<file path="src/rtl/im_scan_pkg.sv">
// Shared VGA 640x480@60 timing defaults, colour constants and scan record types
// for the image-memory scan controller.
package im_scan_pkg;

   localparam int H_VIS_DEF  = 640;
   localparam int H_FP_DEF   = 16;
   localparam int H_SYNC_DEF = 96;
   localparam int H_BP_DEF   = 48;
   localparam int V_VIS_DEF  = 480;
   localparam int V_FP_DEF   = 10;
   localparam int V_SYNC_DEF = 2;
   localparam int V_BP_DEF   = 33;

   localparam int H_TOT_DEF      = H_VIS_DEF + H_FP_DEF + H_SYNC_DEF + H_BP_DEF;
   localparam int V_TOT_DEF      = V_VIS_DEF + V_FP_DEF + V_SYNC_DEF + V_BP_DEF;
   localparam int H_SYNC_BEG_DEF = H_VIS_DEF + H_FP_DEF;
   localparam int H_SYNC_END_DEF = H_SYNC_BEG_DEF + H_SYNC_DEF;
   localparam int V_SYNC_BEG_DEF = V_VIS_DEF + V_FP_DEF;
   localparam int V_SYNC_END_DEF = V_SYNC_BEG_DEF + V_SYNC_DEF;

   localparam logic [11:0] COLOR_BLANK = 12'h000;

   // Decode of the current scan position, aligned with pixel_x/pixel_y.
   typedef struct packed {
      logic hs;
      logic vs;
      logic active;
   } scan_raw_t;

   function automatic logic in_window(input int val, input int lo, input int hi);
      return (val >= lo) && (val < hi);
   endfunction

endpackage

</file>
<file path="src/rtl/im_vga_timing.sv">
// Pixel-tick divider, h/v scan counters and sync/active decode.
module im_vga_timing
   import im_scan_pkg::*;
#(
   parameter int H_VIS   = H_VIS_DEF,
   parameter int H_FP    = H_FP_DEF,
   parameter int H_SYNC  = H_SYNC_DEF,
   parameter int H_BP    = H_BP_DEF,
   parameter int V_VIS   = V_VIS_DEF,
   parameter int V_FP    = V_FP_DEF,
   parameter int V_SYNC  = V_SYNC_DEF,
   parameter int V_BP    = V_BP_DEF,
   parameter int PIX_DIV = 4
) (
   input  logic       clk,
   input  logic       rst_n,
   input  logic       en,
   output logic       tick,
   output logic [9:0] h_cnt,
   output logic [9:0] v_cnt,
   output scan_raw_t  raw,
   output logic       frame_end
);

   localparam int H_TOT = H_VIS + H_FP + H_SYNC + H_BP;
   localparam int V_TOT = V_VIS + V_FP + V_SYNC + V_BP;
   localparam int DIV_W = $clog2(PIX_DIV);

   logic [DIV_W-1:0] div_cnt;
   logic             h_last;
   logic             v_last;

   assign tick      = en && (div_cnt == DIV_W'(PIX_DIV - 1));
   assign h_last    = (h_cnt == 10'(H_TOT - 1));
   assign v_last    = (v_cnt == 10'(V_TOT - 1));
   assign frame_end = tick && h_last && v_last;

   always_ff @(posedge clk or negedge rst_n) begin
      if (!rst_n) begin
         div_cnt <= '0;
      end else if (!en || tick) begin
         div_cnt <= '0;
      end else begin
         div_cnt <= div_cnt + DIV_W'(1);
      end
   end

   always_ff @(posedge clk or negedge rst_n) begin
      if (!rst_n) begin
         h_cnt <= '0;
         v_cnt <= '0;
      end else if (!en) begin
         h_cnt <= '0;
         v_cnt <= '0;
      end else if (tick) begin
         h_cnt <= h_last ? 10'd0 : h_cnt + 10'd1;
         if (h_last) begin
            v_cnt <= v_last ? 10'd0 : v_cnt + 10'd1;
         end
      end
   end

   // Decoded from the registered counters, so it describes the pixel currently addressed.
   always_comb begin
      raw.hs     = !in_window(int'(h_cnt), H_VIS + H_FP, H_VIS + H_FP + H_SYNC);
      raw.vs     = !in_window(int'(v_cnt), V_VIS + V_FP, V_VIS + V_FP + V_SYNC);
      raw.active = (int'(h_cnt) < H_VIS) && (int'(v_cnt) < V_VIS);
   end

endmodule

</file>
<file path="src/rtl/im_scan_ctrl.sv">
// Image-memory scan controller: VGA scan generation, ROM-latency realignment
// and frame-synchronous image selection with optional slideshow.
module im_scan_ctrl
   import im_scan_pkg::*;
#(
   parameter int H_VIS   = H_VIS_DEF,
   parameter int H_FP    = H_FP_DEF,
   parameter int H_SYNC  = H_SYNC_DEF,
   parameter int H_BP    = H_BP_DEF,
   parameter int V_VIS   = V_VIS_DEF,
   parameter int V_FP    = V_FP_DEF,
   parameter int V_SYNC  = V_SYNC_DEF,
   parameter int V_BP    = V_BP_DEF,
   parameter int PIX_DIV = 4,
   parameter int NUM_IMG = 2,
   parameter int ISEL_W  = 2
) (
   input  logic              clk,
   input  logic              rst_n,
   input  logic              en,
   input  logic [ISEL_W-1:0] isel_req,
   input  logic              isel_wr,
   input  logic              auto_en,
   input  logic [7:0]        slide_period,
   input  logic [11:0]       rgb_in,
   output logic [9:0]        pixel_x,
   output logic [9:0]        pixel_y,
   output logic [ISEL_W-1:0] isel,
   output logic              hsync,
   output logic              vsync,
   output logic [11:0]       vga_rgb,
   output logic              frame_start
);

   logic              tick;
   logic              frame_end;
   scan_raw_t         raw;
   logic [ISEL_W-1:0] pending;
   logic [ISEL_W-1:0] pending_nxt;
   logic [7:0]        frame_cnt;
   logic              wr_ok;
   logic              auto_on;
   logic              advance;

   im_vga_timing #(
      .H_VIS  (H_VIS),
      .H_FP   (H_FP),
      .H_SYNC (H_SYNC),
      .H_BP   (H_BP),
      .V_VIS  (V_VIS),
      .V_FP   (V_FP),
      .V_SYNC (V_SYNC),
      .V_BP   (V_BP),
      .PIX_DIV(PIX_DIV)
   ) u_timing (
      .clk      (clk),
      .rst_n    (rst_n),
      .en       (en),
      .tick     (tick),
      .h_cnt    (pixel_x),
      .v_cnt    (pixel_y),
      .raw      (raw),
      .frame_end(frame_end)
   );

   // rgb_in for the addressed pixel settles one clk after the address moves, so
   // capturing it on the following tick keeps colour aligned with the sync decode.
   always_ff @(posedge clk or negedge rst_n) begin
      if (!rst_n) begin
         hsync       <= 1'b1;
         vsync       <= 1'b1;
         vga_rgb     <= COLOR_BLANK;
         frame_start <= 1'b0;
      end else begin
         frame_start <= frame_end;
         if (!en) begin
            hsync   <= 1'b1;
            vsync   <= 1'b1;
            vga_rgb <= COLOR_BLANK;
         end else if (tick) begin
            hsync   <= raw.hs;
            vsync   <= raw.vs;
            vga_rgb <= raw.active ? rgb_in : COLOR_BLANK;
         end
      end
   end

   assign wr_ok   = isel_wr && ({1'b0, isel_req} < (ISEL_W + 1)'(NUM_IMG));
   assign auto_on = auto_en && (slide_period != 8'd0);
   assign advance = frame_end && auto_on && (frame_cnt == slide_period - 8'd1);

   // A host write always beats the slideshow step landing in the same clk.
   always_comb begin
      pending_nxt = pending;
      if (wr_ok) begin
         pending_nxt = isel_req;
      end else if (advance) begin
         pending_nxt = (pending == ISEL_W'(NUM_IMG - 1)) ? '0 : pending + ISEL_W'(1);
      end
   end

   always_ff @(posedge clk or negedge rst_n) begin
      if (!rst_n) begin
         pending   <= '0;
         isel      <= '0;
         frame_cnt <= '0;
      end else begin
         pending <= pending_nxt;
         if (frame_end) begin
            isel <= pending_nxt;
         end
         if (!auto_on || advance) begin
            frame_cnt <= '0;
         end else if (frame_end) begin
            frame_cnt <= frame_cnt + 8'd1;
         end
      end
   end

endmodule

</file>
<file path="config.mk">
export PLATFORM = ihp-sg13g2
export DESIGN_NAME = im_scan_ctrl
export DESIGN_NICKNAME = d
export VERILOG_FILES = /design/src/rtl/im_scan_pkg.sv /design/src/rtl/im_vga_timing.sv /design/src/rtl/im_scan_ctrl.sv
export SDC_FILE = /design/constraint.sdc
export NUM_CORES = 1
export LEC_CHECK = 0
export ABC_AREA = 1
export BUFFER_PORTS_ARGS = -buffer_cell sg13g2_buf_4
export CORE_AREA = 18 18 125 128
export DETAILED_ROUTE_END_ITERATION = 7
export DIE_AREA = 0 0 143 146
export GPL_TIMING_DRIVEN = 0
export PLACE_DENSITY_LB_ADDON = 0.12
export SLEW_MARGIN = 10
export SYNTH_ARGS = -nofsm -noshare
export SYNTH_HDL_FRONTEND = slang
export SYNTH_SLANG_ARGS = --single-unit
</file>
<file path="constraint.sdc">
create_clock -name clk -period 1.3 [get_ports clk]
set_input_delay 0.13 -clock clk [delete_from_list [all_inputs] [get_ports clk]]
set_output_delay 0.13 -clock clk [all_outputs]
set_load 0.02 [all_outputs]
</file>
<file path="ihp-sg13g2_excerpts/config.mk">
# Excerpt of ihp-sg13g2/config.mk
# A value set with ?= is a default, which the design's own settings replace.
export DONT_USE_CELLS += \
sg13g2_lgcp_1 \
sg13g2_sighold \
sg13g2_slgcp_1 \
sg13g2_dfrbp_2
export MIN_ROUTING_LAYER    ?= Metal2
export MAX_ROUTING_LAYER    ?= Metal5
</file>
<file path="ihp-sg13g2_excerpts/tech.lef">
# Excerpt of ihp-sg13g2/lef/sg13g2_tech.lef
LAYER Metal2
  TYPE ROUTING ;
  DIRECTION VERTICAL ;
  PITCH 0.48 ;
  WIDTH 0.20 ;
END Metal2
LAYER Metal3
  TYPE ROUTING ;
  DIRECTION HORIZONTAL ;
  PITCH 0.42 ;
  WIDTH 0.20 ;
END Metal3
LAYER Metal4
  TYPE ROUTING ;
  DIRECTION VERTICAL ;
  PITCH 0.48 ;
  WIDTH 0.20 ;
END Metal4
LAYER Metal5
  TYPE ROUTING ;
  DIRECTION HORIZONTAL ;
  PITCH 0.42 ;
  WIDTH 0.20 ;
END Metal5
# Excerpt of ihp-sg13g2/lef/sg13g2_stdcell.lef
SITE CoreSite
  CLASS CORE ;
  SIZE 0.48 BY 3.78 ;
END CoreSite
</file>
<file path="ihp-sg13g2_excerpts/setRC.tcl">
# Excerpt of ihp-sg13g2/setRC.tcl
# kohm/um and pF/um, for estimates until the routed wires are extracted.
set_layer_rc -layer Metal2 -resistance 2.53519E-03 -capacitance 1.69121E-04
set_layer_rc -layer Metal3 -resistance 1.54329E-03 -capacitance 1.82832E-04
set_layer_rc -layer Metal4 -resistance 6.31424E-04 -capacitance 1.66454E-04
set_layer_rc -layer Metal5 -resistance 6.84051E-04 -capacitance 8.57431E-05
set_wire_rc -signal -resistance 2.07259E-03 -capacitance 1.73072E-04
set_wire_rc -clock -resistance 2.48603E-03 -capacitance 1.44812E-04
</file>
<file path="ihp-sg13g2_excerpts/cells.lib">
/* Parts of the Liberty data used for synthesis and timing (excerpt, values as in the source).
   Cells: for some kinds of gate, the type with the most instances after synthesis of the first run.
   It also covers part of the worst setup path after layout of the first run. Some of that path's
   arcs have their delay table, in full. Other cells, attributes and tables are omitted. */
/* ihp-sg13g2/lib/sg13g2_stdcell_typ_1p20V_25C.lib */
library (sg13g2_stdcell_typ_1p20V_25C) {
  delay_model : table_lookup;
  capacitive_load_unit (1,pf);
  leakage_power_unit : "1pW";
  time_unit : "1ns";
  voltage_unit : "1V";
  nom_temperature : 25;
  nom_voltage : 1.2;
  operating_conditions (sg13g2_stdcell_typ_1p20V_25C) {
    process : 1;
    temperature : 25;
    voltage : 1.2;
  }
  lu_table_template (TIMING_DELAY_7x7ds1) {
    variable_1 : input_net_transition;
    variable_2 : total_output_net_capacitance;
  }
  cell (sg13g2_dfrbpq_1) {
    area : 48.9888;
    cell_leakage_power : 510.516;
    pin (Q) {
      direction : "output";
      function : "IQ";
      max_capacitance : 0.3;
    }
    pin (CLK) {
      direction : "input";
      capacitance : 0.00276968;
    }
    pin (D) {
      direction : "input";
      capacitance : 0.00141962;
    }
    pin (RESET_B) {
      direction : "input";
      capacitance : 0.00508666;
    }
    ff (IQ,IQN) {
      clear : "RESET_B'";
      clocked_on : "CLK";
      next_state : "D";
    }
  }
  cell (sg13g2_dfrbpq_2) {
    area : 50.8032;
    pin (Q) {
      direction : "output";
      function : "IQ";
      max_capacitance : 0.6;
      timing () {
        related_pin : "CLK";
        timing_sense : non_unate;
        timing_type : rising_edge;
        cell_rise (TIMING_DELAY_7x7ds1) {
          index_1 ("0.0186, 0.0966, 0.174, 0.3294, 0.6408, 1.263, 2.5074");
          index_2 ("0.001, 0.0468, 0.078, 0.1296, 0.216, 0.36, 0.6");
          values ( \
            "0.167479, 0.239245, 0.282804, 0.354412, 0.474129, 0.673521, 1.006", \
            "0.205028, 0.276785, 0.320311, 0.392013, 0.511729, 0.711206, 1.04357", \
            "0.230715, 0.302456, 0.345941, 0.417511, 0.537241, 0.736556, 1.0695", \
            "0.269105, 0.340814, 0.384362, 0.455974, 0.575667, 0.774967, 1.10725", \
            "0.3243, 0.396061, 0.439583, 0.511148, 0.630938, 0.830225, 1.16242", \
            "0.400433, 0.47233, 0.515871, 0.587529, 0.707205, 0.906748, 1.23883", \
            "0.502744, 0.575123, 0.618683, 0.690349, 0.810033, 1.00941, 1.34157" \
          );
        }
      }
    }
    pin (CLK) {
      direction : "input";
      capacitance : 0.00277906;
    }
    pin (D) {
      direction : "input";
      capacitance : 0.00142328;
    }
    pin (RESET_B) {
      direction : "input";
      capacitance : 0.00513072;
    }
    ff (IQ,IQN) {
      clear : "RESET_B'";
      clocked_on : "CLK";
      next_state : "D";
    }
  }
  cell (sg13g2_inv_1) {
    area : 5.4432;
    cell_leakage_power : 63.0032;
    pin (Y) {
      direction : "output";
      function : "!(A)";
      max_capacitance : 0.3;
    }
    pin (A) {
      direction : "input";
      capacitance : 0.00286745;
    }
  }
  cell (sg13g2_nand2_1) {
    area : 7.2576;
    cell_leakage_power : 81.2456;
    pin (Y) {
      direction : "output";
      function : "!(A*B)";
      max_capacitance : 0.3;
    }
    pin (A) {
      direction : "input";
      capacitance : 0.00288593;
    }
    pin (B) {
      direction : "input";
      capacitance : 0.00297812;
    }
  }
  cell (sg13g2_nand3_1) {
    area : 9.072;
    pin (Y) {
      direction : "output";
      function : "!(A*B*C)";
      max_capacitance : 0.3;
      timing () {
        related_pin : "B";
        timing_sense : negative_unate;
        timing_type : combinational;
        cell_fall (TIMING_DELAY_7x7ds1) {
          index_1 ("0.0186, 0.0966, 0.174, 0.3294, 0.6408, 1.263, 2.5074");
          index_2 ("0.001, 0.0234, 0.039, 0.0648, 0.108, 0.18, 0.3");
          values ( \
            "0.0533148, 0.188643, 0.281644, 0.435409, 0.692412, 1.12095, 1.83511", \
            "0.0793009, 0.223065, 0.316535, 0.470481, 0.727995, 1.15692, 1.87092", \
            "0.0964369, 0.254611, 0.349713, 0.504202, 0.761771, 1.19054, 1.9057", \
            "0.119542, 0.308527, 0.411013, 0.569884, 0.82877, 1.25777, 1.97299", \
            "0.151558, 0.395689, 0.514605, 0.689952, 0.960926, 1.39386, 2.10871", \
            "0.19783, 0.52577, 0.675432, 0.886294, 1.19177, 1.65365, 2.38264", \
            "0.268195, 0.709684, 0.911292, 1.18024, 1.55747, 2.09096, 2.88425" \
          );
        }
      }
    }
    pin (A) {
      direction : "input";
      capacitance : 0.00287977;
    }
    pin (B) {
      direction : "input";
      capacitance : 0.00300949;
    }
    pin (C) {
      direction : "input";
      capacitance : 0.00297917;
    }
  }
  cell (sg13g2_nor2_1) {
    area : 7.2576;
    cell_leakage_power : 82.9235;
    pin (Y) {
      direction : "output";
      function : "!(A+B)";
      max_capacitance : 0.3;
    }
    pin (A) {
      direction : "input";
      capacitance : 0.00304068;
    }
    pin (B) {
      direction : "input";
      capacitance : 0.00291906;
    }
  }
  cell (sg13g2_nor2_2) {
    area : 10.8864;
    pin (Y) {
      direction : "output";
      function : "!(A+B)";
      max_capacitance : 0.3;
      timing () {
        related_pin : "A";
        timing_sense : negative_unate;
        timing_type : combinational;
        cell_rise (TIMING_DELAY_7x7ds1) {
          index_1 ("0.0186, 0.0966, 0.174, 0.3294, 0.6408, 1.263, 2.5074");
          index_2 ("0.001, 0.0234, 0.039, 0.0648, 0.108, 0.18, 0.3");
          values ( \
            "0.0393946, 0.106203, 0.15156, 0.226241, 0.351065, 0.55913, 0.905332", \
            "0.0627281, 0.136898, 0.183051, 0.258155, 0.383367, 0.591488, 0.938075", \
            "0.0745904, 0.16073, 0.209575, 0.286174, 0.411712, 0.620061, 0.966714", \
            "0.0886413, 0.198483, 0.254663, 0.338018, 0.468399, 0.678387, 1.02547", \
            "0.103554, 0.253653, 0.325128, 0.424193, 0.570256, 0.792368, 1.14477", \
            "0.12346, 0.326083, 0.422011, 0.551189, 0.728166, 0.984079, 1.36435", \
            "0.151259, 0.4223, 0.551574, 0.725507, 0.961217, 1.27751, 1.72753" \
          );
        }
      }
    }
    pin (A) {
      direction : "input";
      capacitance : 0.00580332;
    }
    pin (B) {
      direction : "input";
      capacitance : 0.00560432;
    }
  }
}
</file>
Word-level counts from Yosys, hierarchy flattened

Cells that the tools add are included.

Input bits: 27
Logic and storage cells: 69
Flip-flop bits (word level): 49

Equal/unequal tests: 7
$lt $le $gt $ge: 7
Mux-type cells: 20
Reduce and logical (&&, ||, !) cells: 19
Add/sub/neg operators: 6

Operators with widths:

| kind                                                                | number |
|---|---|
| two-way mux 10 bit                                                  | 7 |
| two-way mux 12 bit                                                  | 3 |
| adder 10 x 1 -> 10 bit (second input constant)                      | 2 |
| == test 10 bit (second input constant)                              | 2 |
| < comparator 10 bit (second input constant)                         | 2 |
| < comparator 10 x 9 -> 1 bit (second input constant)                | 2 |
| two-way mux 8 bit                                                   | 2 |
| greater-or-equal comparator 10 bit (second input constant)          | 1 |
| greater-or-equal comparator 10 x 9 -> 1 bit (second input constant) | 1 |
| logical AND 1 bit                                                   | 10 |
| adder 8 x 1 -> 8 bit (second input constant)                        | 1 |
| == test 8 bit                                                       | 1 |
| two-way mux 2 bit                                                   | 4 |
| nonzero test 8 bit                                                  | 1 |
| subtractor 8 x 1 -> 8 bit (second input constant)                   | 1 |
| adder 2 x 1 -> 2 bit (second input constant)                        | 2 |
| zero test 1 bit                                                     | 4 |
| two-way mux 1 bit                                                   | 4 |
| != test 2 x 1 -> 1 bit (second input constant)                      | 2 |
| == test 2 x 1 -> 1 bit (second input constant)                      | 1 |
| == test 2 bit (second input constant)                               | 1 |
| logical OR 1 bit                                                    | 2 |
| < comparator 2 bit (second input constant)                          | 1 |
| AND reduction 2 bit                                                 | 1 |
| nonzero test 2 bit                                                  | 1 |

Longest topological paths before layout

Gate-level depths: netlist of the first run.

Depth after elaboration: 8
Mapped depth: 14
Depth with buffers taken out: 14

Cells and area by module

From an unflattened synthesis of the first run, not the netlist that was laid out.

Cell total of the unflattened synthesis: 332
Area total of the unflattened synthesis: 4,799.1 sq um

By module, submodules not included:

| module        | area each (sq um) | cells each | sequential area each (sq um) | times used |
|---|---|---|---|---|
| im_scan_ctrl  | 2,549.2           | 170        | 1,322.7                      | 1 |
| im_vga_timing | 2,249.9           | 162        | 1,077.8                      | 1 |

Least setup slack after synthesis of the first run

OpenSTA, ideal clock, no wires.

Kind: reg2reg
Start: reg u_timing.h_cnt[1]
End: reg frame_cnt[5]
Arrival: 1.190 ns
Required time: 1.175 ns
Library setup time: 0.125 ns
Setup slack: -0.016 ns
Cell stages (with the launch flop): 13
Cell sequence: dfrbpq_1 nand3_1 nor2_2 nand2_2 nor2_2 nand3_1 nor2_2 inv_2 nor3_2 nand2_2 inv_2 a21oi_2 nor3_2

Cells in the longest elaborated chain, start to end: 7

Ends and longest elaborated chain:

| item                                                    | line                | RTL |
|---|---|---|
| start: declaration                                      | im_vga_timing.sv:19 | `output logic [9:0] h_cnt,` |
| start signal: assignment                                | im_vga_timing.sv:56 | `h_cnt <= h_last ? 10'd0 : h_cnt + 10'd1;` |
| == test 10 bit (*)                                      | im_vga_timing.sv:34 | `assign h_last = (h_cnt == 10'(H_TOT - 1));` |
| logical AND 1 bit (*) (2 in a row)                      | im_vga_timing.sv:36 | `assign frame_end = tick && h_last && v_last;` |
| logical AND 1 bit (2 in a row)                          | im_scan_ctrl.sv:90  | `assign advance = frame_end && auto_on && (frame_cnt == slide_period - 8'd1);` |
| logical OR 1 bit                                        | im_scan_ctrl.sv:112 | `if (!auto_on \|\| advance) begin` |
| two-way mux 8 bit or nonzero test 2 bit (tied branches) | -                   |  |
| end signal: assignment                                  | im_scan_ctrl.sv:115 | `frame_cnt <= frame_cnt + 8'd1;` |
| end: declaration                                        | im_scan_ctrl.sv:40  | `logic [7:0] frame_cnt;` |

Every way passes the cells marked *; elsewhere a longest branch is shown, timed or not.
A chain may end at the register's enable or synchronous reset.

Worst setup path in the final report of the first run

Start: reg u_timing.v_cnt[3]
End: reg frame_cnt[5]

Cells in the longest elaborated chain, start to end: 6

Ends and longest elaborated chain:

| item                                                    | line                | RTL |
|---|---|---|
| start: declaration                                      | im_vga_timing.sv:20 | `output logic [9:0] v_cnt,` |
| start signal: assignment                                | im_vga_timing.sv:58 | `v_cnt <= v_last ? 10'd0 : v_cnt + 10'd1;` |
| == test 10 bit (*)                                      | im_vga_timing.sv:35 | `assign v_last = (v_cnt == 10'(V_TOT - 1));` |
| logical AND 1 bit (*)                                   | im_vga_timing.sv:36 |  |
| logical AND 1 bit (2 in a row)                          | im_scan_ctrl.sv:90  |  |
| logical OR 1 bit                                        | im_scan_ctrl.sv:112 |  |
| two-way mux 8 bit or nonzero test 2 bit (tied branches) | -                   |  |

Marks and branches as above.

Use of the excerpt's cells after synthesis of the first run

Cells by type:

| cell                          | number | total area (sq um) |
|---|---|---|
| inv_1                         | 55     | 299.4 |
| dfrbpq_1                      | 49     | 2,400.5 |
| nand2_1                       | 46     | 333.8 |
| nor2_1                        | 44     | 319.3 |
| nand3_1                       | 32     | 290.3 |
| nor2_2                        | 9      | 98.0 |
| types not in the excerpt (20) | 98     | 1,032.4 |
| total                         | 333    | 4,773.7 |

Slew, load and delay along the final worst setup path of the first run

Extracted parasitics: loads include the wires, and delays are computed at the effective capacitance, not at the whole load.

Kind: reg2reg
Launch clock arrival: 0.2301 ns

Arcs:

| cell     | arc    | transitions | wire delay to the input (ns) | slew at the input (ns) | load capacitance (pF) | arc delay (ns) | output arrival (ns) |
|---|---|---|---|---|---|---|---|
| dfrbpq_2 | CLK->Q | rise->rise  | 0.0000                       | 0.0505                 | 0.0136                | 0.2025         | 0.4327 |
| inv_2    | A->Y   | rise->fall  | 0.0002                       | 0.0410                 | 0.0146                | 0.0406         | 0.4734 |
| nor2_2   | A->Y   | fall->rise  | 0.0001                       | 0.0311                 | 0.0180                | 0.0947         | 0.5683 |
| nand3_1  | B->Y   | rise->fall  | 0.0002                       | 0.0963                 | 0.0064                | 0.1140         | 0.6825 |
| nor2_2   | A->Y   | fall->rise  | 0.0000                       | 0.0811                 | 0.0085                | 0.0824         | 0.7649 |
| nand3_1  | C->Y   | rise->fall  | 0.0001                       | 0.0568                 | 0.0146                | 0.1536         | 0.9186 |
| nor2_2   | B->Y   | fall->rise  | 0.0003                       | 0.1415                 | 0.0108                | 0.0978         | 1.0167 |
| inv_2    | A->Y   | rise->fall  | 0.0001                       | 0.0792                 | 0.0096                | 0.0447         | 1.0615 |
| nor3_2   | C->Y   | fall->rise  | 0.0001                       | 0.0300                 | 0.0145                | 0.1109         | 1.1725 |
| nand2_2  | A->Y   | rise->fall  | 0.0002                       | 0.1246                 | 0.0127                | 0.0860         | 1.2588 |
| inv_2    | A->Y   | fall->rise  | 0.0000                       | 0.0643                 | 0.0101                | 0.0434         | 1.3022 |
| a21oi_2  | A1->Y  | rise->fall  | 0.0001                       | 0.0348                 | 0.0071                | 0.0552         | 1.3574 |
| nor3_2   | B->Y   | fall->rise  | 0.0001                       | 0.0466                 | 0.0024                | 0.0797         | 1.4372 |

Arrival: 1.4372 ns
Required time: 1.4070 ns
Setup slack: -0.0302 ns

==> qor.yml, run 1 <==
grt:
  grt_max_degree: 9
  grt_pass1_vias: 2595
  gr-total-overflow: 0
  grt_pass1_wl_mm: 16.3
  grtUsageTotal_pct: 6.87
  antenna_found_initial: 0
yosys:
  synth_top_area_share_pct: 50.3
  synth_area_per_cell_um2: 14.3
  ys_warn_count: 1
  yosys.area.top_type: "dfrbpq_1"
  syn-num-nets: 360
  synthesis.instances: 333
  ys_seq_area_share_pct: 50.3
  synthDistinctLibCells: 26
  syn_area_mm2: 0.00477
  synth_commonest_cells: "inv_1 (55), dfrbpq_1 (49), nand2_1 (46)"
  yosys-top-cells-area: "dfrbpq_1 (50%), nand2_1 (7.0%), nor2_1 (6.7%)"
  ys_ff_latch: 49
  yosysMostFrequentCell: "inv_1"
  ys.flop_type: "dfrbpq_1"
route:
  drt-total-wl_mm: 10.1
  drt-initial-drc-count: 101
  drcViolationCount: 0
  ant_nets: 0
  post_drt_wl_per_cell_um: 21.8
  metal3_length_mm: 4.18
  wl_metal2_mm: 5.81
  via_per_inst: 5.33
  drt_pass1_iterations: 4
  metal4_length_um: 81
  vias: 2467
timing:
  maxSlewViolCount: 0
  worst_slew_pin_slew_ns: 0.248
  rsz0062_at_grt: "true"
  finalClockSkew_ns: 0.00477
  finalSetupViolations: 3
  fmax_mhz: 752
  max_slew_margin_pct: 90.1
  fin_ws_ns: -0.0302
  drv_fanout: 0
  hold_viol_final: 0
  min_period_ns: 1.33
  period_share_pct: 102
critical_path:
  crit_type: "flip-flop to flip-flop"
  timing.rr.end: "frame_cnt[5]"
  cp-start-kind: "flip-flop"
  slowest_delay_ns: 0.20
  critPathTopFamily: "simple AND/OR/NAND/NOR gates"
  crit_path_end_kind: "flip-flop"
  arrival_ns: 1.44
  r2r_slack_ns: -0.03
  crit_slowest_cell: "dfrbpq_2"
  r2r-start: "u_timing.v_cnt[3]"
  path_cells: "inv_2 > nor2_2 > nand3_1 > nor2_2 > nand3_1 > nor2_2 > inv_2 > nor3_2 > nand2_2 > inv_2 > a21oi_2 > nor3_2"
  crit_fanout: 4
  ff2ff_path_depth: 12
  crit_required_ns: 1.41
  worst-path-buf-inv: 3
clocking:
  cts_buffer_depth: 2
  htree_levels: 3
  cts_num_sinks: 49
  cts_hold_buffers: 0
  cts_buffers: 9
  cts_tree: "done"
  path_clk_slew_ns: 0.05
  clock_latency_ns: 0.23
  root_buffer: "buf_4"
power_and_ir_drop:
  worst_ir_drop_vdd_uv: 4100
  leakagePower_uw: 0.333
  switching_share_pct: 17.6
  clkPwrFrac_pct: 19.9
  powerDensity_mw_per_mm2: 480
  p_sw_uw: 540
  combPwrFrac_pct: 10.7
  p_seq_share_pct: 69.5
  p_int_uw: 2530
floorplanning:
  coreArea_mm2: 0.0113
  fp.dieH_um: 146
  taps: 0
  row_count: 28
  start_util_pct: 42.3
  design.die.area_mm2: 0.0209
  ios: 64
  chipWidth_um: 143
worst_hold_path:
  min_from: "en"
  hold-path-endpoint: "u_timing.v_cnt[7]"
  hold_class: "input port to flip-flop"
  min_path_cells: 2
placed_design:
  placed_area_mm2: 0.00579
  gp_congestion: 0.479
  hpwl_mm: 7.66
  placed_cells: 410
  place.port_buffers: 62
layout:
  drive_above_1_share_pct: 33.7
  antenna_cells: 0
  fin_area_mm2: 0.00641
  final_nets: 485
  finalNonFillerCells: 463
  area_delta_synth_final_pct: 34.2
  post-route-util_pct: 56.8
run_status:
  status: "finished, violations left"
  violations: "setup timing"
run:
  cap_violations: 0
-- metrics by stage --
| step | worst slack, ns | power (µW) | TNS [ns] | hold slack (ns) |
|---|---|---|---|---|
| after detailed placement | -0.707 | 2460 | -13.60 | 0.273 |
| final | -0.0302 | 3070 | -0.0346 | 0.0596 |
| after global routing | -0.173 | 3200 | -1.74 | 0.0330 |
| after global placement | -0.202 | 2450 | -1.93 | 0.258 |
| after floorplan | 0.00241 | 2290 | 0 | 0.227 |
| after CTS | -0.0605 | 3080 | -0.177 | 0.0490 |
-- cells in the final DEF, fill, tap and decap left out, types with 2 or more instances in the layout --
cell,instances
a21oi_1,11
a221oi_1,2
and3_1,3
buf_1,48
buf_2,6
buf_4,73
buf_8,2
dfrbpq_1,37
dfrbpq_2,12
inv_1,57
inv_2,10
nand2_1,35
nand2_2,16
nand3_1,32
nand4_1,4
nor2_1,29
nor2_2,24
nor2b_1,2
nor3_1,13
nor3_2,9
o21ai_1,23
xnor2_1,8
-- power by group through the flow --
stage	sequential [µW]	clock (µW)	combinational [µW]
finish	2140	610	327
global route	2140	704	363
global placement	2160	0	288
floorplan	2180	0	108
CTS	2130	637	312
detailed placement	2160	0	303
-- flip-flops by register name, indices dropped and copies added, names as in the netlist, 2 cells and up --
name              cells
u_timing.h_cnt       10
pending               2
frame_cnt             8
vga_rgb              12
u_timing.div_cnt      2
u_timing.v_cnt       10
isel                  2
-- layout make-up --
type | count | area [µm²]
repair buffers | 114 | 1300
multi-input cells | 217 | 2080
clock buffers | 9 | 131
flip-flops and latches | 49 | 2420
clock inverters | 7 | 38.1
inverters | 61 | 356
fillers | 677 | 4870
plain buffers | 6 | 78.0
-- routing by layer --
layer	track usage (%)	part of all wire (%)	vias up
Metal1	-	-	1359
Metal2	17.8	58	1086
Metal3	10.4	41	22
Metal4	0	0.80	0
Metal5	0	0	-
-- how the worst max path moves through the flow --
stage	depth (start not counted)	startpoint	endpoint
floorplan	13	u_timing.v_cnt[1]	u_timing.v_cnt[9]
global placement	12	u_timing.v_cnt[2]	frame_cnt[5]
detailed placement	12	en	u_timing.v_cnt[9]
CTS	12	u_timing.h_cnt[2]	frame_cnt[5]
global route	12	u_timing.h_cnt[0]	frame_cnt[5]
finish	12	u_timing.v_cnt[3]	frame_cnt[5]
-- cells by family (layout without fill, tap and decap cells) --
kind of cell	after synthesis	count (layout)	share of synthesized area, %
buffers and inverters	67	197	8.63
and+or+nand+nor	171	171	31.0
xor gates and xnor gates	9	9	2.74
DFF	49	49	50.3
AOI/OAI and AO/OA	37	37	7.37
-- repair_timing --
action / in CTS / in global routing
setup endpoints to repair: 36 / 30
setup buffers: 18 / 21
pin swaps: 14 / 15
resized for setup: 27 / 28
-- worst register-to-register path, stage by stage, from the launching register on --
cell and delay (ns):
dfrbpq_2 0.20, inv_2 0.04, nor2_2 0.09, nand3_1 0.11, nor2_2 0.08, nand3_1 0.15
nor2_2 0.10, inv_2 0.04, nor3_2 0.11, nand2_2 0.09, inv_2 0.04, a21oi_2 0.06
nor3_2 0.08
Power figures use the tool's default switching activity.
==> run 2, diff against run 1 <==
--- a/config.mk
+++ b/config.mk
@@ -11,6 +11,7 @@
 export DETAILED_ROUTE_END_ITERATION = 7
 export DIE_AREA = 0 0 143 146
 export GPL_TIMING_DRIVEN = 0
+export MAX_ROUTING_LAYER = Metal4
 export PLACE_DENSITY_LB_ADDON = 0.12
 export SLEW_MARGIN = 10
 export SYNTH_ARGS = -nofsm -noshare
==> qor.yml, run 2 (synthesis results as in run 1) <==
critical_path:
  cpMostUsedCell: "nor2_2"
  r2r-start: "u_timing.h_cnt[0]"
  slowest_delay_ns: 0.19  # about the same
  worst-path-buf-inv: 2  # -1
  crit_type: "flip-flop to flip-flop"
  arrival_ns: 1.43  # about the same
  cp-startpoint: "u_timing.h_cnt[0]"
  crit_slowest_cell: "dfrbpq_2"
  crit_required_ns: 1.41  # about the same
  crit_fanout: 3  # -1
  critPathTopFamily: "simple AND/OR/NAND/NOR gates"
  path_cells: "nand3_1 > nor2_2 > nand2_2 > nor2_2 > nand3_1 > nor2_2 > inv_2 > nor3_2 > nand2_2 > inv_2 > a21oi_2 > nor3_2"
  crit_path_end_kind: "flip-flop"
  cp-start-kind: "flip-flop"
layout:
  antenna_cells: 0  # unchanged
  seq_area_mm2: 0.00242  # unchanged
  final_cell_mix: "buf_4 (73), inv_1 (57), buf_1 (47), dfrbpq_1 (37), nand2_1 (35)"
  drive_above_1_share_pct: 33.8  # +0.073 points
  multi_input_area_mm2: 0.00208  # unchanged
  largest_register_ffs: 12  # unchanged
  finalNonFillerCells: 462  # -0.22%
  final.fill_count: 678  # +0.15%
  largestRegisters: "vga_rgb: 12 flops, u_timing.h_cnt: 10 flops, u_timing.v_cnt: 10 flops"
  area_delta_synth_final_pct: 34.1
  regMostFlops: "vga_rgb"
  final_nets: 484  # -0.21%
  final_common_cell: "buf_4"
  post-route-util_pct: 56.8  # -0.064 points
power_and_ir_drop:
  p_int_uw: 2530  # about the same
  worst_ir_drop_vdd_uv: 4090  # -0.39%
  p_sw_uw: 539  # about the same
  combPwrFrac_pct: 10.7  # about the same
  powerDensity_mw_per_mm2: 480  # +0.10%
  leakagePower_uw: 0.333  # about the same
  switching_share_pct: 17.6  # about the same
  p_seq_share_pct: 69.5  # about the same
  clkPwrFrac_pct: 19.8  # about the same
route:
  ant_nets: 0  # unchanged
  post_drt_wl_per_cell_um: 21.8  # +0.42%
  drt_pass1_iterations: 4  # unchanged
  wl_metal2_mm: 5.85  # +0.64%
  vias: 2451  # -0.65%
  metal3_length_mm: 4.18  # about the same
  metal4_length_um: 61  # -25%
  drt-initial-drc-count: 94  # -6.9%
  via_per_inst: 5.31  # -0.43%
  drcViolationCount: 0  # unchanged
  drt-total-wl_mm: 10.1  # +0.20%
  highest_layer: "Metal4"
timing:
  maxSlewViolCount: 0  # unchanged
  min_period_ns: 1.32  # -0.00524 ns
  rsz0062_at_grt: "true"
  drv_fanout: 0  # unchanged
  finalClockSkew_ns: 0.00441  # -0.000359 ns
  fin_setup_tns_ns: -0.0259  # +0.00871 ns
  period_share_pct: 102  # -0.40 points
  fmax_mhz: 755  # +0.40%
  max_slew_margin_pct: 90.2  # about the same
  fin_ws_ns: -0.0249  # +0.00524 ns
  hold_viol_final: 0  # unchanged
  worst_slew_pin_slew_ns: 0.247  # -0.00194 ns
  finalSetupViolations: 2  # -1
placed_design:
  hpwl_mm: 7.66  # unchanged
  gp_congestion: 0.591  # +24%
  placed_cells: 410  # unchanged
  place.port_buffers: 62  # unchanged
worst_hold_path:
  hold_class: "input port to flip-flop"
  min_from: "en"
clocking:
  root_buffer: "buf_4"
  cts_hold_buffers: 0  # unchanged
  path_clk_slew_ns: 0.05  # about the same
  cts_num_sinks: 49  # unchanged
  cts_tree: "done"
  htree_levels: 3  # unchanged
  cts_buffer_depth: 2  # unchanged
  cts_buffers: 9  # unchanged
  clock_latency_ns: 0.23  # about the same
grt:
  antenna_found_initial: 0  # unchanged
  grt_pass1_vias: 2622  # +1.0%
  grtUsageTotal_pct: 9.46  # +2.6 points
  grt_pass1_wl_mm: 16.3  # about the same
  grt_max_degree: 9  # unchanged
  gr-total-overflow: 0  # unchanged
run:
  cap_violations: 0  # unchanged
floorplanning:
  fp.dieH_um: 146  # unchanged
  taps: 0  # unchanged
  ios: 64  # unchanged
  chipWidth_um: 143  # unchanged
  row_count: 28  # unchanged
  coreArea_mm2: 0.0113  # unchanged
  design.die.area_mm2: 0.0209  # unchanged
  start_util_pct: 42.3  # unchanged
run_status:
  status: "finished, violations left"
  violations: "setup timing"
run 2: cell types whose count changed in the layout (fill, tap and decap cells not counted), sizes merged:
cell / before / now
buf: 129 / 128
run 2: power groups by stage:
stage | clock network, µW | logic [µW] | registers, µW
3_5_place_dp | 0 | 303 | 2160
2_1_floorplan | 0 | 108 | 2180
5_1_grt | 702 | 363 | 2140
4_1_cts | 637 | 312 | 2130
3_3_place_gp | 0 | 288 | 2160
6_report | 610 | 328 | 2140
run 2: final timing paths:
path	slack, ns	cells after the start	end
worst min register to register	0.28	1	u_timing.div_cnt[0]
worst max-delay path	-0.02	12	frame_cnt[5]
min in group asynchronous	0.45	3	u_timing.v_cnt[6]
max in group asynchronous	0.51	4	u_timing.h_cnt[4]
worst max register to register	-0.02	12	frame_cnt[5]
worst min-delay path	0.06	2	u_timing.v_cnt[7]
run 2: final cells by class:
class                           instances  area share (%)
Buffer                                  6            1.22
Clock buffer                            9            2.04
Clock inverter                          7           0.595
Inverter                               61            5.56
Multi-Input combinational cell        217            32.5
Sequential cell                        49            37.8
Timing Repair Buffer                  113            20.2
run 2: per-layer routing:
layer | GRT usage, % | vias up
Metal1 | - | 1358
Metal2 | 17.6 | 1077
Metal3 | 10.5 | 16
Metal4 | 0 | 0
Metal5 | - | -
run 2: what timing repair did:
item	4_1_cts	5_1_grt
resized for setup	27	28
pin swaps	14	15
setup buffers	18	20
endpoints found under the setup margin	36	30
run 2: per-stage QoR:
| step | area [µm²] | hold WS (ns) | total power [µW] | setup WS (ns) |
|---|---|---|---|---|
| 5_1_grt | 6400 | 0.0330 | 3200 | -0.173 |
| 3_3_place_gp | 5680 | 0.258 | 2450 | -0.202 |
| 2_1_floorplan | 4780 | 0.227 | 2290 | 0.00241 |
| 4_1_cts | 6170 | 0.0490 | 3080 | -0.0605 |
| 3_5_place_dp | 5790 | 0.273 | 2460 | -0.707 |
| 6_report | 6400 | 0.0601 | 3070 | -0.0249 |
==> run 3, diff against run 2 <==
==> constraint.sdc (replaced) <==
create_clock -name clk -period 1.32 [get_ports clk]
set_input_delay 0.132 -clock clk [delete_from_list [all_inputs] [get_ports clk]]
set_output_delay 0.132 -clock clk [all_outputs]
set_load 0.02 [all_outputs]
==> qor.yml, run 3 (synthesis results as in run 1) <==
layout:
  area_delta_synth_final_pct: 33.4
  final_cell_mix: "buf_4 (72), inv_1 (60), buf_1 (45), dfrbpq_1 (38), nand2_1 (34)"
  fin_area_mm2: 0.00637  # -0.54%
  regMostFlops: "vga_rgb"
  largest_register_ffs: 12  # unchanged
  final_nets: 483  # -0.21%
  antenna_cells: 0  # unchanged
  largestRegisters: "vga_rgb: 12 flops, u_timing.h_cnt: 10 flops, u_timing.v_cnt: 10 flops"
  finalNonFillerCells: 461  # -0.22%
  drive_above_1_share_pct: 32.5  # -1.2 points
  final_common_cell: "buf_4"
placed_design:
  placed_area_mm2: 0.00578  # about the same
  preCtsSetupSlack_ns: -0.692  # +0.0152 ns
  placed_cells: 410  # unchanged
  gp_congestion: 0.591  # about the same
  place.port_buffers: 62  # unchanged
  hpwl_mm: 7.49  # -2.1%
floorplanning:
  fp.dieH_um: 146  # unchanged
  chipWidth_um: 143  # unchanged
  ios: 64  # unchanged
  taps: 0  # unchanged
  row_count: 28  # unchanged
  coreArea_mm2: 0.0113  # unchanged
  start_util_pct: 42.3  # unchanged
  design.die.area_mm2: 0.0209  # unchanged
timing:
  fmax_mhz: 754  # -0.10%
  finalClockSkew_ns: 0.00763  # +0.00322 ns
  hold_viol_final: 0  # unchanged
  rsz0062_at_grt: "true"
  maxSlewViolCount: 0  # unchanged
  finalSetupViolations: 1  # -1
  drv_fanout: 0  # unchanged
  max_slew_margin_pct: 90.4  # +0.28 points
  fin_ws_ns: -0.00629  # +0.0187 ns
  worst_slew_pin_slew_ns: 0.240  # -0.00693 ns
  fin_setup_tns_ns: -0.00629  # +0.0196 ns
  period_share_pct: 100  # -1.4 points
  min_period_ns: 1.33  # +0.00135 ns
clocking:
  cts_buffers: 9  # unchanged
  clock_latency_ns: 0.23  # about the same
  cts_hold_buffers: 0  # unchanged
  root_buffer: "buf_4"
  htree_levels: 3  # unchanged
  cts_tree: "done"
  cts_num_sinks: 49  # unchanged
  cts_buffer_depth: 2  # unchanged
  path_clk_slew_ns: 0.05  # about the same
run:
  cap_violations: 0  # unchanged
power_and_ir_drop:
  p_total_uw: 3020  # -1.6%
  leakagePower_uw: 0.338  # +1.6%
  clkPwrFrac_pct: 20.0  # +0.2 points
  switching_share_pct: 17.6  # +0.038 points
  combPwrFrac_pct: 10.5  # -0.2 points
  p_sw_uw: 532  # -1.4%
  p_int_uw: 2490  # -1.7%
  worst_ir_drop_vdd_uv: 5320  # +30%
  powerDensity_mw_per_mm2: 475  # -1.1%
  p_seq_share_pct: 69.5  # about the same
grt:
  grt_pass1_wl_mm: 15.4  # -5.6%
  antenna_found_initial: 0  # unchanged
  gr-total-overflow: 0  # unchanged
  grtUsageTotal_pct: 9.02  # -0.44 points
  grt_pass1_vias: 2491  # -5.0%
  grt_max_degree: 9  # unchanged
route:
  wl_metal2_mm: 5.52  # -5.7%
  via_per_inst: 5.33  # +0.54%
  drt-initial-drc-count: 98  # +4.3%
  ant_nets: 0  # unchanged
  drt-total-wl_mm: 9.97  # -1.3%
  metal3_length_mm: 4.27  # +2.2%
  drcViolationCount: 0  # unchanged
  metal4_length_um: 173  # +180%
  post_drt_wl_per_cell_um: 21.6  # -1.1%
  vias: 2459  # +0.33%
  highest_layer: "Metal4"
  drt_pass1_iterations: 4  # unchanged
critical_path:
  r2r-start: "u_timing.v_cnt[3]"
  worst-path-buf-inv: 3  # +1
  cp-start-kind: "flip-flop"
  crit_path_end_kind: "flip-flop"
  crit_cells: 12  # unchanged
  r2r_slack_ns: -0.006  # +0.02 ns
  crit_fanout: 3  # unchanged
  slowest_delay_ns: 0.20  # about the same
  crit_type: "flip-flop to flip-flop"
  crit_required_ns: 1.43  # +0.02 ns
  critPathTopFamily: "simple AND/OR/NAND/NOR gates"
  timing.rr.end: "frame_cnt[5]"
  cpMostUsedCell: "nor2_2"
  arrival_ns: 1.44  # about the same
  path_cells: "inv_1 > nor2_2 > nand3_1 > nor2_2 > nand3_1 > nor2_2 > inv_2 > nor3_2 > nand2_2 > inv_2 > a21oi_2 > nor3_2"
  crit_slowest_cell: "dfrbpq_2"
  ff2ff_path_depth: 12  # unchanged
  cp-startpoint: "u_timing.v_cnt[3]"
worst_hold_path:
  hold-path-endpoint: "u_timing.h_cnt[3]"
  min_from: "en"
  hold_class: "input port to flip-flop"
  min_path_cells: 3  # +1
run_status:
  violations: "setup timing"
  status: "finished, violations left"
-- run 3: cell count changes in the layout (fill, tap and decap cells not counted), sizes merged --
cell / delta
buf: -1
-- run 3: worst register-to-register path, stage by stage, from the launching register on --
cell and delay [ns]:
dfrbpq_2 0.20, inv_1 0.05, nor2_2 0.08, nand3_1 0.11
nor2_2 0.09, nand3_1 0.16, nor2_2 0.09, inv_2 0.05
nor3_2 0.11, nand2_2 0.09, inv_2 0.05, a21oi_2 0.06
nor3_2 0.06
-- run 3: area by class of cell --
type                            count  area [µm²]
Inverter                           61         350
Buffer                              6        78.0
Timing Repair Buffer              112        1280
Sequential cell                    49        2420
Clock buffer                        9         131
Clock inverter                      7        38.1
Multi-Input combinational cell    217        2070
Fill cell                         654        4910
-- run 3: power by group through the flow --
stage                     Sequential [µW]  Combinational [µW]  Clock [µW]
after detailed placement             2130                 297           0
final                                2100                 316         606
after floorplan                      2150                 107           0
after global routing                 2100                 348         692
after CTS                            2100                 305         634
after global placement               2120                 284           0
-- run 3: timing repair --
| item | in CTS | in global routing |
|---|---|---|
| endpoints found under the hold margin | 0 | 0 |
| gates resized for setup | 24 | 28 |
| setup buffers | 21 | 20 |
| pin swaps | 13 | 19 |
| endpoints found under the setup margin | 35 | 30 |
-- run 3: worst max path at each step --
stage	endpoint
after floorplan	frame_cnt[5]
after global placement	frame_cnt[5]
after detailed placement	u_timing.v_cnt[9]
after CTS	frame_cnt[5]
after global routing	frame_cnt[5]
final	frame_cnt[5]
-- run 3: per-stage QoR --
step | util, % | hold WS, ns
2_1_floorplan | - | 0.229
3_3_place_gp | 50.3 | 0.260
3_5_place_dp | 51.3 | 0.259
4_1_cts | 54.7 | 0.0475
5_1_grt | 56.5 | 0.0316
6_report | 56.5 | 0.0582
-- run 3: metal layers --
| metal | vias to the layer above | GRT usage, % |
|---|---|---|
| Metal5 | - | - |
| Metal4 | 0 | 0 |
| Metal3 | 24 | 10.3 |
| Metal2 | 1084 | 16.4 |
| Metal1 | 1351 | - |
